$ cat src/rtl/alu_input_sequencer.sv
// alu_input_sequencer
// Control stage in front of the registered 16-bit ALU. Converts raw button
// presses plus switch data into single-cycle load strobes and a registered
// data bus, in the fixed order A -> B -> OpCode -> result update.
//
// Optional feature macro: ALU_SEQ_DEBOUNCE_EN
//   defined   : each synchronised button passes through a stable-level
//               debouncer of DEBOUNCE_CYCLES cycles before edge detection.
//   undefined : synchronised level feeds the edge detector directly.
//
// Ports:
//   clk        in   system clock, posedge
//   reset      in   asynchronous active-high reset
//   enter_btn  in   raw "accept" button
//   back_btn   in   raw "previous step" button
//   data_sw    in   [N-1:0] raw switch value
//   data_out   out  [N-1:0] registered capture of data_sw (ALU data_in)
//   load_A     out  1-cycle strobe, data_out holds operand A
//   load_B     out  1-cycle strobe, data_out holds operand B
//   load_Op    out  1-cycle strobe, data_out[1:0] holds OpCode
//   updateRes  out  1-cycle strobe, ALU captures result and flags
//   step       out  [2:0] one-hot LED position (001 A, 010 B, 100 Op, 000 else)
//   busy       out  high while in UPDATE
//
// Handshake: there is no back-pressure. Each strobe is a single-cycle
// valid pulse, qualified by data_out in the same cycle; the ALU is assumed
// always ready to capture.
module alu_input_sequencer #(
    parameter int N               = 16,
    parameter int DEBOUNCE_CYCLES = 500000
) (
    input  logic         clk,
    input  logic         reset,
    input  logic         enter_btn,
    input  logic         back_btn,
    input  logic [N-1:0] data_sw,
    output logic [N-1:0] data_out,
    output logic         load_A,
    output logic         load_B,
    output logic         load_Op,
    output logic         updateRes,
    output logic [2:0]   step,
    output logic         busy
);

    localparam logic [2:0] ST_WAIT_A  = 3'd0;
    localparam logic [2:0] ST_WAIT_B  = 3'd1;
    localparam logic [2:0] ST_WAIT_OP = 3'd2;
    localparam logic [2:0] ST_UPDATE  = 3'd3;
    localparam logic [2:0] ST_SHOW    = 3'd4;

    // A non-positive debounce length is meaningless; this empty block only
    // makes such a configuration visible in the elaborated hierarchy.
    if (DEBOUNCE_CYCLES < 1) begin : g_invalid_debounce_cycles
    end

    // ---------------- 2-flop synchronisers ----------------
    logic enter_s1_q, enter_s2_q, back_s1_q, back_s2_q;
    logic enter_s1_d, enter_s2_d, back_s1_d, back_s2_d;

    always_comb begin
        enter_s1_d = enter_btn;
        enter_s2_d = enter_s1_q;
        back_s1_d  = back_btn;
        back_s2_d  = back_s1_q;
    end

    always_ff @(posedge clk or posedge reset) begin
        if (reset) begin
            enter_s1_q <= 1'b0;
            enter_s2_q <= 1'b0;
            back_s1_q  <= 1'b0;
            back_s2_q  <= 1'b0;
        end else begin
            enter_s1_q <= enter_s1_d;
            enter_s2_q <= enter_s2_d;
            back_s1_q  <= back_s1_d;
            back_s2_q  <= back_s2_d;
        end
    end

    // ---------------- optional debouncer ----------------
    logic enter_lvl, back_lvl;

`ifdef ALU_SEQ_DEBOUNCE_EN
    localparam int CW = $clog2(DEBOUNCE_CYCLES + 1);
    localparam logic [CW-1:0] CNT_LAST = CW'(DEBOUNCE_CYCLES - 1);

    logic          enter_db_q, enter_db_d, back_db_q, back_db_d;
    logic [CW-1:0] enter_cnt_q, enter_cnt_d, back_cnt_q, back_cnt_d;

    // The accepted level flips only after DEBOUNCE_CYCLES consecutive cycles
    // of disagreement; any cycle of agreement (a bounce) restarts the count.
    always_comb begin
        enter_db_d  = enter_db_q;
        enter_cnt_d = '0;
        if (enter_s2_q != enter_db_q) begin
            if (enter_cnt_q == CNT_LAST) begin
                enter_db_d = enter_s2_q;
            end else begin
                enter_cnt_d = enter_cnt_q + 1'b1;
            end
        end
        back_db_d  = back_db_q;
        back_cnt_d = '0;
        if (back_s2_q != back_db_q) begin
            if (back_cnt_q == CNT_LAST) begin
                back_db_d = back_s2_q;
            end else begin
                back_cnt_d = back_cnt_q + 1'b1;
            end
        end
    end

    always_ff @(posedge clk or posedge reset) begin
        if (reset) begin
            enter_db_q  <= 1'b0;
            enter_cnt_q <= '0;
            back_db_q   <= 1'b0;
            back_cnt_q  <= '0;
        end else begin
            enter_db_q  <= enter_db_d;
            enter_cnt_q <= enter_cnt_d;
            back_db_q   <= back_db_d;
            back_cnt_q  <= back_cnt_d;
        end
    end

    assign enter_lvl = enter_db_q;
    assign back_lvl  = back_db_q;
`else
    assign enter_lvl = enter_s2_q;
    assign back_lvl  = back_s2_q;
`endif

    // ---------------- rising-edge detectors ----------------
    logic enter_prev_q, enter_prev_d, back_prev_q, back_prev_d;
    logic enter_evt, back_evt;

    always_comb begin
        enter_prev_d = enter_lvl;
        back_prev_d  = back_lvl;
    end

    assign enter_evt = enter_lvl & ~enter_prev_q;
    assign back_evt  = back_lvl & ~back_prev_q;

    always_ff @(posedge clk or posedge reset) begin
        if (reset) begin
            enter_prev_q <= 1'b0;
            back_prev_q  <= 1'b0;
        end else begin
            enter_prev_q <= enter_prev_d;
            back_prev_q  <= back_prev_d;
        end
    end

    // ---------------- sequencing FSM ----------------
    logic [2:0]   state_q, state_d;
    logic [N-1:0] data_out_q, data_out_d;
    logic         load_a_q, load_a_d, load_b_q, load_b_d;
    logic         load_op_q, load_op_d, update_res_q, update_res_d;
    logic         busy_q, busy_d;

    // Enter is tested first in every state, so a simultaneous back is dropped.
    always_comb begin
        state_d      = state_q;
        data_out_d   = data_out_q;
        load_a_d     = 1'b0;
        load_b_d     = 1'b0;
        load_op_d    = 1'b0;
        update_res_d = 1'b0;
        case (state_q)
            ST_WAIT_A: begin
                if (enter_evt) begin
                    data_out_d = data_sw;
                    load_a_d   = 1'b1;
                    state_d    = ST_WAIT_B;
                end
            end
            ST_WAIT_B: begin
                if (enter_evt) begin
                    data_out_d = data_sw;
                    load_b_d   = 1'b1;
                    state_d    = ST_WAIT_OP;
                end else if (back_evt) begin
                    state_d = ST_WAIT_A;
                end
            end
            ST_WAIT_OP: begin
                if (enter_evt) begin
                    data_out_d = data_sw;
                    load_op_d  = 1'b1;
                    state_d    = ST_UPDATE;
                end else if (back_evt) begin
                    state_d = ST_WAIT_B;
                end
            end
            // One cycle after load_Op so the ALU's OpCode register is already
            // valid when it captures the result; events here are ignored.
            ST_UPDATE: begin
                update_res_d = 1'b1;
                state_d      = ST_SHOW;
            end
            ST_SHOW: begin
                if (enter_evt) begin
                    state_d = ST_WAIT_A;
                end else if (back_evt) begin
                    state_d = ST_WAIT_OP;
                end
            end
            default: state_d = ST_WAIT_A;
        endcase
        busy_d = (state_d == ST_UPDATE);
    end

    always_ff @(posedge clk or posedge reset) begin
        if (reset) begin
            state_q      <= ST_WAIT_A;
            data_out_q   <= '0;
            load_a_q     <= 1'b0;
            load_b_q     <= 1'b0;
            load_op_q    <= 1'b0;
            update_res_q <= 1'b0;
            busy_q       <= 1'b0;
        end else begin
            state_q      <= state_d;
            data_out_q   <= data_out_d;
            load_a_q     <= load_a_d;
            load_b_q     <= load_b_d;
            load_op_q    <= load_op_d;
            update_res_q <= update_res_d;
            busy_q       <= busy_d;
        end
    end

    always_comb begin
        case (state_q)
            ST_WAIT_A:  step = 3'b001;
            ST_WAIT_B:  step = 3'b010;
            ST_WAIT_OP: step = 3'b100;
            default:    step = 3'b000;
        endcase
    end

    assign data_out  = data_out_q;
    assign load_A    = load_a_q;
    assign load_B    = load_b_q;
    assign load_Op   = load_op_q;
    assign updateRes = update_res_q;
    assign busy      = busy_q;

endmodule
$ cat config.mk
export PLATFORM = asap7
export DESIGN_NAME = alu_input_sequencer
export DESIGN_NICKNAME = d
export VERILOG_FILES = /design/src/rtl/alu_input_sequencer.sv
export SDC_FILE = /design/constraint.sdc
export NUM_CORES = 1
export LEC_CHECK = 0
export BUFFER_PORTS_ARGS = -buffer_cell BUFx2_ASAP7_75t_R
export CAP_MARGIN = 20
export CORE_UTILIZATION = 51
export CORNER = WC
export DETAILED_ROUTE_END_ITERATION = 6
export GPL_ROUTABILITY_DRIVEN = 0
export PLACE_DENSITY_LB_ADDON = 0.2
export SLEW_MARGIN = 40
export SYNTH_ARGS = -nofsm -noshare
export SYNTH_HDL_FRONTEND = slang
export SYNTH_SLANG_ARGS = --single-unit
$ cat constraint.sdc
# times in ps, capacitances in fF
create_clock -name clk -period 430 [get_ports clk]
set_input_delay 43 -clock clk [delete_from_list [all_inputs] [get_ports clk]]
set_output_delay 43 -clock clk [all_outputs]
set_load 0.5 [all_outputs]
== Yosys cells after proc, flatten, opt, wreduce, memory -nomap -nowiden ==
Cells that the tools add are included.

* Register bits after elaboration: 30
* Latch bits: 0
* Bits in writable memories: 0
* ROM bits: 0
* Logic and storage cells: 39
* Memories: 0

* $add $sub $neg: 0
* Multiply operators: 0
* Div/mod/pow operators: 0
* $lt $le $gt $ge: 0
* Equal/unequal tests: 5
* Shifts and indexed selects: 0
* Multiplexer cells: 14
* Bitwise logic cells: 4
* Reduce and logical (&&, ||, !) cells: 3

{| class="wikitable"
|+ Operator list
! operator !! count
|-
| 3-bit 2-to-1 mux || 7
|-
| 3-bit one-hot mux with 5 select lines || 1
|-
| 3-bit by 2-bit == test with 1-bit output (second input constant) || 3
|-
| 3-bit one-hot mux with 3 select lines || 1
|-
| 1-bit 2-to-1 mux || 5
|-
| 3-bit by 1-bit == test with 1-bit output (second input constant) || 1
|-
| 3-bit == test (second input constant) || 1
|-
| 3-bit zero test || 1
|-
| 3-bit OR reduction || 1
|-
| 1-bit bitwise AND || 2
|-
| 1-bit NOT || 2
|-
| 2-bit AND reduction || 1
|}

== Depth between registers and ports, before layout ==
Gate-level depths: netlist of the first run.

* Depth in word-level cells: 6
* Depth in mapped cells: 5
* Gate-level depth less buffers: 4

== Worst setup path before layout of the first run ==
Ideal clock, no wire load.

* Path type: register to register
* Start: reg state_q[0]
* End: reg data_out_q[0], in the netlist data_out[0]
* Library setup time: 34.0 ps
* Arrival time: 308.1 ps
* Data required time: 396.0 ps
* Setup slack: 87.9 ps
* Cell stages (with the launch flop): 6
* Buffers on the path: 1
* Period minus slack after synthesis: 342.1 ps
* Cells stage by stage: DFFASRHQNx1 NOR2x1 OR4x2 BUFx6f NAND2x1 OA21x2

* Longest elaborated chain between the ends: 3
* Elaborated cells on any way between the ends: 5

{| class="wikitable"
|+ RTL lines
! item !! line !! RTL
|-
| start, declared || 159 || <nowiki>logic [2:0] state_q, state_d;</nowiki>
|-
| start signal, assigned || 227 || <nowiki>state_q <= state_d;</nowiki>
|-
| 3-bit by 2-bit == test with 1-bit output (tied with other cells) || 173 || <nowiki>case (state_q)</nowiki>
|-
| 3-bit OR reduction (no source line) (*) || -- ||
|-
| 2-bit AND reduction (no source line) (*) || -- ||
|-
| end signal, assigned || 228 || <nowiki>data_out_q <= data_out_d;</nowiki>
|-
| end, declared || 160 || <nowiki>logic [N-1:0] data_out_q, data_out_d;</nowiki>
|}

Mark *: on every way between the ends. The rest lies on a longest branch, timed or not.
A chain may end at the register's enable or synchronous reset.

== Worst setup path after layout of the first run ==
* Start: reg state_q[1]
* End: reg data_out_q[5], in the netlist data_out[5]

The elaborated chain is that of the path after synthesis.

==> run summary, run 1 <==
Status = finished, final reports clean
Hold WS = 15.5 ps
Initial Util = 53.6%
Fill cell count = 182
RSZ-0062 raised after global routing = false
Sequential share of the synthesized area = 61.5%
Vias in the first global route = 1228
Synth top cells by count = INVx1 (30), DFFASRHQNx1 (29), NAND2x1 (16), OA21x2 (16)
CTS tree = built
Post-Syn Area = 17.9 um^2
WL final = 303 um
Worst Setup EP = data_out[5]$_DFFE_PP0P_
Cts repair resizes = 0
Cell at the slowest stage of the critical path = DFFASRHQNx1
Crit path max fanout = 32
CP delay by family, top = simple AND/OR/NAND/NOR gates
Total clock sinks = 29
Initial DRC Count = 39
DIE AREA = 62.8 um^2
Hold Fails Final Rpt = 0
CP required = 474 ps
Worst Setup Start Kind = flop
Post-DP HPWL = 219 um
Actual slew at the worst max-slew pin = 133 ps
FMAX = 2610 MHz
Synth top area cells = DFFASRHQNx1 (61%), OA21x2 (9.1%), NAND2x1 (7.8%)
Count leader, synth = INVx1
Max reg flops = 16
Lkg Pwr = 0.220 uW
Nets@finish = 232
Dpl ws = 61.8 ps
Worst hold stages = 3
Worst path buffer plus inverter count = 1
Peak supply drop = 0.00632 V
Cts hold-fix bufs = 20
Total number of vias = 1260
Number of remaining DRC errors = 0
Critical Path Source = state_q[1]$_DFF_PP0_
Stages on worst setup path = 5
Max transition margin = 58.5%
First-pass GRT wire length = 520 um
Reg area = 11.0 um^2
Post-Synthesis Cells = 118
Post-Route Setup TNS = 0 ps
GRT Total Usage = 6.87%
# IOs = 44
RR Startpoint = state_q[1]$_DFF_PP0_
Final setup viols = 0
Synth top area share = 61.5%
Period utilization = 89.0%
Hold path start = back_btn
Largest net degree at the start of global routing = 33
Vias per cell = 4.94
Overflow after GRT = 0
Worst-path clk slew = 46 ps
R2R Setup Slk = 47 ps
ANT nets after route = 0
Min Tclk post-route = 383 ps
MaxCap Viol Count = 0
Top FF cell, synth = DFFASRHQNx1
Arrival time at the worst endpoint = 426 ps
Fin util = 75.6%
FFs w/ async S/R, synth = 100%
DRT Pass-1 Iters = 2
M4 Wirelength = 43 um
Core Rows = 21
Area growth from synthesis to layout = 41.1%
Area of the multi-input gates = 4.94 um^2
Detail-routed net length per standard cell = 1.19 um
IO buf count = 43
Reg2Reg Depth = 5
Share of cells above drive strength 1 = 45.1%
Slew Limit Fails = 0
Die H = 7.92 um
Die X = 7.92 um
Clock Latency Late Sink = 75 ps
Syn avg cell area = 0.152 um^2
H-tree levels = 2
Worst hold path class = in -> reg
Synth warn = 1
Ant diodes = 0
Synth unique cells = 18
P per Cell Area = 8610 nW/um^2
Synth area leader = DFFASRHQNx1
Worst Setup End Kind = flop
Post CTS Setup Buffer Count = 0
Clock Skew = 8.79 ps
Root Driver = BUFx2
Worst Slack Setup Final = 47.4 ps
Setup CP Type = reg -> reg
CTS buffer count = 5
Core Area = 33.4 um^2
Reg-to-Reg End = data_out[5]$_DFFE_PP0P_
M2 WL = 101 um
Max Root-Sink Buffers = 2
Wire length on M3 = 138 um
Largest stage delay, worst path = 118 ps
Critical Path, Cell by Cell = NOR2x1 -> OR4x2 -> BUFx5 -> NAND2x1 -> OA21x2
#FFs+latches synth = 29
## where the power goes
part	total (uW)	internal (uW)	switching, uW	leakage (uW)
combinational	80.6	48.6	31.8	0.139
clock	38.9	17.8	21.0	0.0100
sequential	97.7	82.9	14.8	0.0715
total	217	149	67.6	0.220
## cell usage in the layout, fill, tap and decap left out
cell type and count:
OR3x1 1, OA211x2 1, OA21x2 16, BUFx2 70, OR4x2 1, DFFASRHQNx1 29, AO32x1 1, BUFx8 1
AND2x2 3, INVx3 2, NAND2x1 16, BUFx5 1, AOI22x1 1, TIEHIx1 29, AND3x1 5, NOR2x1 1
INVx1 29, AND3x2 1, AO21x1 5
## per-layer routing
layer / up-vias / share of wire [%] / GRT usage [%]
M7: - / 0 / 0
M1: 512 / - / -
M4: 24 / 14 / 5.30
M6: 0 / 0 / 0
M2: 641 / 33 / 13.2
M5: 0 / 6.6 / 3.71
M3: 83 / 46 / 12.3
## tightest hold or removal path: cells and delay by family
kind	cells	cell delay, ps
buf+inv	3	75
## worst min-delay path by stage
stage                                         end  slack (ps)
after floorplan               back_s1_q$_DFF_PP0_          24
after global placement       enter_s1_q$_DFF_PP0_          50
after detailed placement     enter_s1_q$_DFF_PP0_          50
after CTS                 data_out[6]$_DFFE_PP0P_           8
after global routing          back_s1_q$_DFF_PP0_           8
final                         back_s1_q$_DFF_PP0_          16
## cell type report
class | instances | share of cell area (%)
Tap cell | 42 | 4.85
Timing Repair Buffer | 65 | 18.9
Sequential cell | 29 | 43.6
Clock buffer | 7 | 2.43
Multi-Input combinational cell | 52 | 19.6
Clock inverter | 1 | 0.289
Inverter | 30 | 5.31
Tie cell | 29 | 5.03
## cells by family after synthesis
family                 synth area share [%]
and+or+nand+nor                        13.9
other                                 0.244
buffers and inverters                  10.7
AOI/OAI and AO/OA                      13.7
DFF                                    61.5
## per-stage QoR
| stage | cells | power [uW] | area [um^2] |
|---|---|---|---|
| floorplan | 146 | 152 | 19.1 |
| global placement | 226 | 176 | 23.0 |
| detailed placement | 226 | 178 | 23.0 |
| CTS | 254 | 219 | 25.2 |
| global route | 255 | 227 | 25.2 |
| finish | 255 | 217 | 25.2 |
Power figures use the tool's default switching activity.
==> run 2: changes to the inputs <==
--- a/config.mk
+++ b/config.mk
@@ -7,7 +7,9 @@
 export LEC_CHECK = 0
 export BUFFER_PORTS_ARGS = -buffer_cell BUFx2_ASAP7_75t_R
 export CAP_MARGIN = 20
-export CORE_UTILIZATION = 51
+export CELL_PAD_IN_SITES_DETAIL_PLACEMENT = 1
+export CELL_PAD_IN_SITES_GLOBAL_PLACEMENT = 1
+export CORE_UTILIZATION = 40
 export CORNER = WC
 export DETAILED_ROUTE_END_ITERATION = 6
 export GPL_ROUTABILITY_DRIVEN = 0
==> run 2 against run 1 <==
Worst hold slack better by 1.5 ps. Sequential cell count unchanged. Combinational power rose by 2%. Critical path type unchanged. Largest cell class unchanged.
==> run summary, run 2 (synthesis gave the netlist of run 1 again) <==
Reg2Reg Depth = 5 (unchanged)
Pint = 161 uW (+7.9%)
Hold Fails Final Rpt = 0 (unchanged)
Cts repair resizes = 0 (unchanged)
H-tree levels = 2 (unchanged)
FMAX = 2630 MHz (+0.48%)
Worst hold stages = 3 (unchanged)
Clock Skew = 7.53 ps (-1.26 ps)
Max transition margin = 71.3% (+13 points)
Total clock sinks = 29 (unchanged)
Share of cells above drive strength 1 = 45.8% (+0.76 points)
Core Area = 43.0 um^2 (+29%)
Post-DP HPWL = 268 um (+22%)
Final std cells w/o fill = 264 (+3.5%)
Post-Route Setup TNS = 0 ps (unchanged)
MaxCap Viol Count = 0 (unchanged)
Worst path buffer plus inverter count = 2 (+1)
Ant diodes = 0 (unchanged)
Status = finished, final reports clean
CTS buffer count = 5 (unchanged)
Die X = 8.69 um (+9.7%)
Worst Setup Start Kind = flop
Area growth from synthesis to layout = 45.3%
Dpl ws = 61.4 ps (-0.434 ps)
Worst Setup End Kind = flop
Vias per cell = 4.97 (+0.65%)
Wire length on M3 = 184 um (+33%)
IO buf count = 43 (unchanged)
CP required = 474 ps (about the same)
Sequential share of power = 42.7% (-2.3 points)
Hold WS = 17.1 ps (+1.54 ps)
Stages on worst setup path = 5 (unchanged)
DRT Pass-1 Iters = 2 (unchanged)
Lkg Pwr = 0.232 uW (+5.4%)
Largest stage delay, worst path = 115 ps (-3 ps)
Min Tclk post-route = 381 ps (-1.82 ps)
CTS tree = built
DIE AREA = 75.5 um^2 (+20%)
Sw Share = 29.5% (-1.6 points)
Detail-routed net length per standard cell = 1.31 um (+11%)
Arrival time at the worst endpoint = 424 ps (-2 ps)
P per Cell Area = 8800 nW/um^2 (+2.3%)
Nets@finish = 235 (+1.3%)
Core Rows = 24 (+14%)
M2 WL = 117 um (+16%)
First-pass GRT wire length = 589 um (+13%)
Number of remaining DRC errors = 0 (unchanged)
Actual slew at the worst max-slew pin = 92.0 ps (-40.7 ps)
Root Driver = BUFx2
Uppermost layer routed = M5
Post-Place Cells = 234 (+3.5%)
Worst-path clk slew = 44 ps (-2 ps)
Period utilization = 88.6% (-0.42 points)
Worst Slack Setup Final = 49.2 ps (+1.82 ps)
Slew Limit Fails = 0 (unchanged)
Initial DRC Count = 4 (-90%)
Overflow after GRT = 0 (unchanged)
Clock Latency Late Sink = 72 ps (-3 ps)
Logic pwr share = 35.8% (-1.3 points)
WL final = 347 um (+15%)
Vias in the first global route = 1391 (+13%)
ANT nets after route = 0 (unchanged)
Initial Util = 41.6% (-12 points)
RSZ-0062 raised after global routing = false
Final non-filler cell area = 26.0 um^2 (+3.0%)
Clock power frac = 21.5% (+3.6 points)
Crit path max fanout = 32 (unchanged)
CP delay by family, top = flip-flops
Critical Path, Cell by Cell = INVx1 -> OR4x2 -> BUFx5 -> NAND2x1 -> OA21x2
Setup CP Type = reg -> reg
Total number of vias = 1313 (+4.2%)
Max reg flops = 16 (unchanged)
Peak supply drop = 0.00191 V (-70%)
Worst hold path class = in -> reg
Largest net degree at the start of global routing = 33 (unchanged)
Cell at the slowest stage of the critical path = DFFASRHQNx1
M4 Wirelength = 28 um (-35%)
Final setup viols = 0 (unchanged)
Dpl cell area = 23.5 um^2 (+2.0%)
Die H = 8.69 um (+9.7%)
Net Switching = 67.5 uW (-0.16%)
# IOs = 44 (unchanged)
Commonest non-fill, non-tap cells in the layout = BUFx2 (70), INVx1 (29), DFFASRHQNx1 (29), TIEHIx1 (29)
Max Root-Sink Buffers = 2 (unchanged)
GRT Total Usage = 6.09% (-0.78 points)
Commonest non-fill, non-tap cell in the layout = BUFx2
run 2: changes by cell type in the layout (fill, tap and decap cells not counted), sizes merged:
| cell | previous run | this run |
|---|---|---|
| BUF | 72 | 76 |
| INV | 31 | 30 |
run 2: routing by layer:
| layer | track usage (%) | vias to the layer above |
|---|---|---|
| M6 | 0 | 0 |
| M3 | 13.0 | 69 |
| M1 | - | 518 |
| M4 | 2.65 | 25 |
| M5 | 2.88 | 0 |
| M2 | 11.2 | 701 |
| M7 | 0 | - |
run 2: tightest hold or removal path: stages:
cell and delay (ps):
BUFx2 23, BUFx2 26, BUFx2 27
run 2: area by class of cell:
class	count	area [um^2]
fillers	336	17.0
flip-flops and latches	29	11.0
repair buffers	68	5.15
multi-input cells	52	4.94
well taps	48	1.40
inverters	30	1.33
tie cells	29	1.27
clock buffers	8	0.919
run 2: worst paths after layout:
kind | end | slack [ps] | from
worst max-delay path | data_out[15]$_DFFE_PP0P_ | 49 | enter_prev_q$_DFF_PP0_
max in group asynchronous | data_out[10]$_DFFE_PP0P_ | 293 | reset
worst max register to register | data_out[15]$_DFFE_PP0P_ | 49 | enter_prev_q$_DFF_PP0_
worst min register to register | enter_lvl$_DFF_PP0_ | 67 | enter_s1_q$_DFF_PP0_
min in group asynchronous | state_q[1]$_DFF_PP0_ | 25 | reset
worst min-delay path | back_s1_q$_DFF_PP0_ | 17 | back_btn
run 2: metrics by stage:
stage,total power (uW),util (%)
after global routing,237,60.4
final,229,60.4
after CTS,230,60.2
after global placement,177,53.9
after detailed placement,179,54.5
after floorplan,152,-
run 2: power groups by stage:
| stage | clock network, uW | registers (uW) | logic (uW) |
|---|---|---|---|
| after global routing | 51.3 | 99.1 | 87.0 |
| after floorplan | 0 | 97.3 | 54.9 |
| final | 49.2 | 97.7 | 81.9 |
| after CTS | 49.8 | 97.8 | 82.9 |
| after global placement | 0 | 98.9 | 77.9 |
| after detailed placement | 0 | 99.3 | 80.0 |
run 2: what timing repair did:
item / in CTS / in global routing
setup buffers: 0 / 0
endpoints found under the hold margin: 23 / 1
hold buffers: 21 / 1
==> run 3: changes to the inputs <==
--- a/config.mk
+++ b/config.mk
@@ -9,7 +9,8 @@
 export CAP_MARGIN = 20
 export CELL_PAD_IN_SITES_DETAIL_PLACEMENT = 1
 export CELL_PAD_IN_SITES_GLOBAL_PLACEMENT = 1
-export CORE_UTILIZATION = 40
+export CORE_MARGIN = 1.2
+export CORE_UTILIZATION = 35
 export CORNER = WC
 export DETAILED_ROUTE_END_ITERATION = 6
 export GPL_ROUTABILITY_DRIVEN = 0
==> constraint.sdc (replaced) <==
# times in ps, capacitances in fF
create_clock -name clk -period 430 [get_ports clk]
set_input_delay 21.5 -clock clk [delete_from_list [all_inputs] [get_ports clk]]
set_output_delay 21.5 -clock clk [all_outputs]
set_load 0.5 [all_outputs]
==> run 3 against run 2 <==
Wire length up 11%. Final area grew 0.79%. Sequential share of layout area down 0.33 points. Utilization decreased by 5.5 points. Global-route usage decreased by 0.62 points. Critical path depth stayed put. Sequential cell count unchanged. Largest power group unchanged. Highest routed layer unchanged.
==> run summary, run 3 (synthesis gave the netlist of run 1 again) <==
Worst Setup Start Kind = flop
Vias in the first global route = 1371 (-1.4%)
Post CTS Setup Buffer Count = 0 (unchanged)
Nets@finish = 243 (+3.4%)
Area growth from synthesis to layout = 46.5%
Post-DP HPWL = 269 um (+0.34%)
Final std cells w/o fill = 273 (+3.4%)
Slew Limit Fails = 0 (unchanged)
Hold WS = 0.580 ps (-16.5 ps)
Cell at the slowest stage of the critical path = DFFASRHQNx1
Max transition margin = 59.4% (-12 points)
# IOs = 44 (unchanged)
Lkg Pwr = 0.230 uW (-1.1%)
Max Root-Sink Buffers = 2 (unchanged)
Min Tclk post-route = 384 ps (+2.81 ps)
WL final = 386 um (+11%)
Die X = 9.55 um (+9.9%)
Share of cells above drive strength 1 = 47.5% (+1.7 points)
Max reg flops = 16 (unchanged)
Setup CP Type = reg -> reg
Core Area = 47.7 um^2 (+11%)
FMAX = 2610 MHz (-0.73%)
Root Driver = BUFx2
Overflow after GRT = 0 (unchanged)
Final non-filler cell area = 26.2 um^2 (+0.79%)
Final setup viols = 0 (unchanged)
Worst hold path class = in -> async
MaxCap Viol Count = 0 (unchanged)
First-pass GRT wire length = 609 um (+3.4%)
Worst path buffer plus inverter count = 1 (-1)
DRT Pass-1 Iters = 4 (+2)
Initial Util = 37.5% (-4.1 points)
DIE AREA = 91.2 um^2 (+21%)
Worst Setup End Kind = flop
Number of remaining DRC errors = 0 (unchanged)
Initial DRC Count = 33 (+29)
Arrival time at the worst endpoint = 427 ps (+2 ps)
CP delay by family, top = simple AND/OR/NAND/NOR gates
CTS tree = built
Detail-routed net length per standard cell = 1.41 um (+7.6%)
CTS buffer count = 5 (unchanged)
Period utilization = 89.2% (+0.65 points)
Post-Place Cells = 234 (unchanged)
Fill cell count = 376 (+12%)
Status = finished, final reports clean
Crit path max fanout = 32 (unchanged)
Commonest non-fill, non-tap cells in the layout = BUFx2 (81), INVx1 (29), DFFASRHQNx1 (29), TIEHIx1 (29)
Post-Route Setup TNS = 0 ps (unchanged)
Largest stage delay, worst path = 114 ps (about the same)
Commonest non-fill, non-tap cell in the layout = BUFx2
Clock Latency Late Sink = 72 ps (about the same)
CP required = 473 ps (about the same)
Hold Fails Final Rpt = 0 (unchanged)
Pwr Total = 217 uW (-5.2%)
ANT nets after route = 0 (unchanged)
IO buf count = 43 (unchanged)
Dpl cell area = 23.2 um^2 (-0.99%)
Core Rows = 25 (+4.2%)
RSZ-0062 raised after global routing = false
Actual slew at the worst max-slew pin = 130 ps (+37.8 ps)
Largest net degree at the start of global routing = 33 (unchanged)
GRT Total Usage = 5.47% (-0.62 points)
Peak supply drop = 0.00160 V (-16%)
Die H = 9.55 um (+9.9%)
Total number of vias = 1355 (+3.2%)
P per Cell Area = 8280 nW/um^2 (-5.9%)
Clock Skew = 5.86 ps (-1.67 ps)
Critical Path, Cell by Cell = NOR2x1 -> OR4x2 -> BUFx5 -> NAND2x1 -> OA21x2
H-tree levels = 2 (unchanged)
Worst-path clk slew = 39 ps (-5 ps)
Total clock sinks = 29 (unchanged)
Vias per cell = 4.96 (-0.20%)
Ant diodes = 0 (unchanged)
[run 3: cell types whose count changed in the layout (fill, tap and decap cells not counted), sizes merged]
cell	delta
BUF	+7
[run 3: final timing paths]
| path | startpoint | end | slack (ps) | cells after the start |
|---|---|---|---|---|
| min | reset | busy$_DFF_PP0_ | 0.6 | 3 |
| min reg2reg | enter_s1_q$_DFF_PP0_ | enter_lvl$_DFF_PP0_ | 67 | 1 |
| max in group asynchronous | reset | data_out[11]$_DFFE_PP0P_ | 388 | 3 |
| max reg2reg | state_q[0]$_DFF_PP0_ | data_out[1]$_DFFE_PP0P_ | 46 | 5 |
| min in group clk | data_sw[9] | data_out[9]$_DFFE_PP0P_ | 5 | 3 |
| max | state_q[0]$_DFF_PP0_ | data_out[1]$_DFFE_PP0P_ | 46 | 5 |
[run 3: routing by layer]
metal  vias to the layer above  track usage, %  wire length (um)
M7                           -               0                 0
M4                          22            3.47                44
M1                         533               -                 -
M6                           0               0                 0
M2                         726            9.41               125
M3                          74            11.6               200
M5                           0            2.28                17
[run 3: timing repair]
| action | 4_1_cts | 5_1_grt |
|---|---|---|
| gates resized for setup | 0 | 0 |
| endpoints found under the hold margin | 47 | 9 |
| hold buffers | 23 | 9 |
[run 3: through the flow]
stage	utilization (%)	setup WS [ps]
2_1_floorplan	-	87.9
3_3_place_gp	48.7	68.4
3_5_place_dp	48.7	61.1
4_1_cts	53.5	52.9
5_1_grt	54.9	30.3
6_report	54.9	46.4
[run 3: where the power goes]
group          internal (uW)  leakage, uW  switching, uW  total (uW)
clock                   17.1      0.00896           19.0        36.1
sequential              83.0       0.0715           14.8        97.8
combinational           49.6        0.149           33.2        83.0
total                    150        0.230           67.0         217
[run 3: layout make-up]
class                           count  area [um^2]  area share (%)
Multi-Input combinational cell     52         4.94            18.9
Inverter                           30         1.34            5.12
Tie cell                           29         1.27            4.84
Tap cell                           50         1.46            5.56
Sequential cell                    29         11.0            42.0
Timing Repair Buffer               76         5.58            21.3
Clock buffer                        7        0.612            2.34
[run 3: tightest hold or removal path: stages]
cell,delay [ps]
BUFx2,23
BUFx2,29
INVx3,52
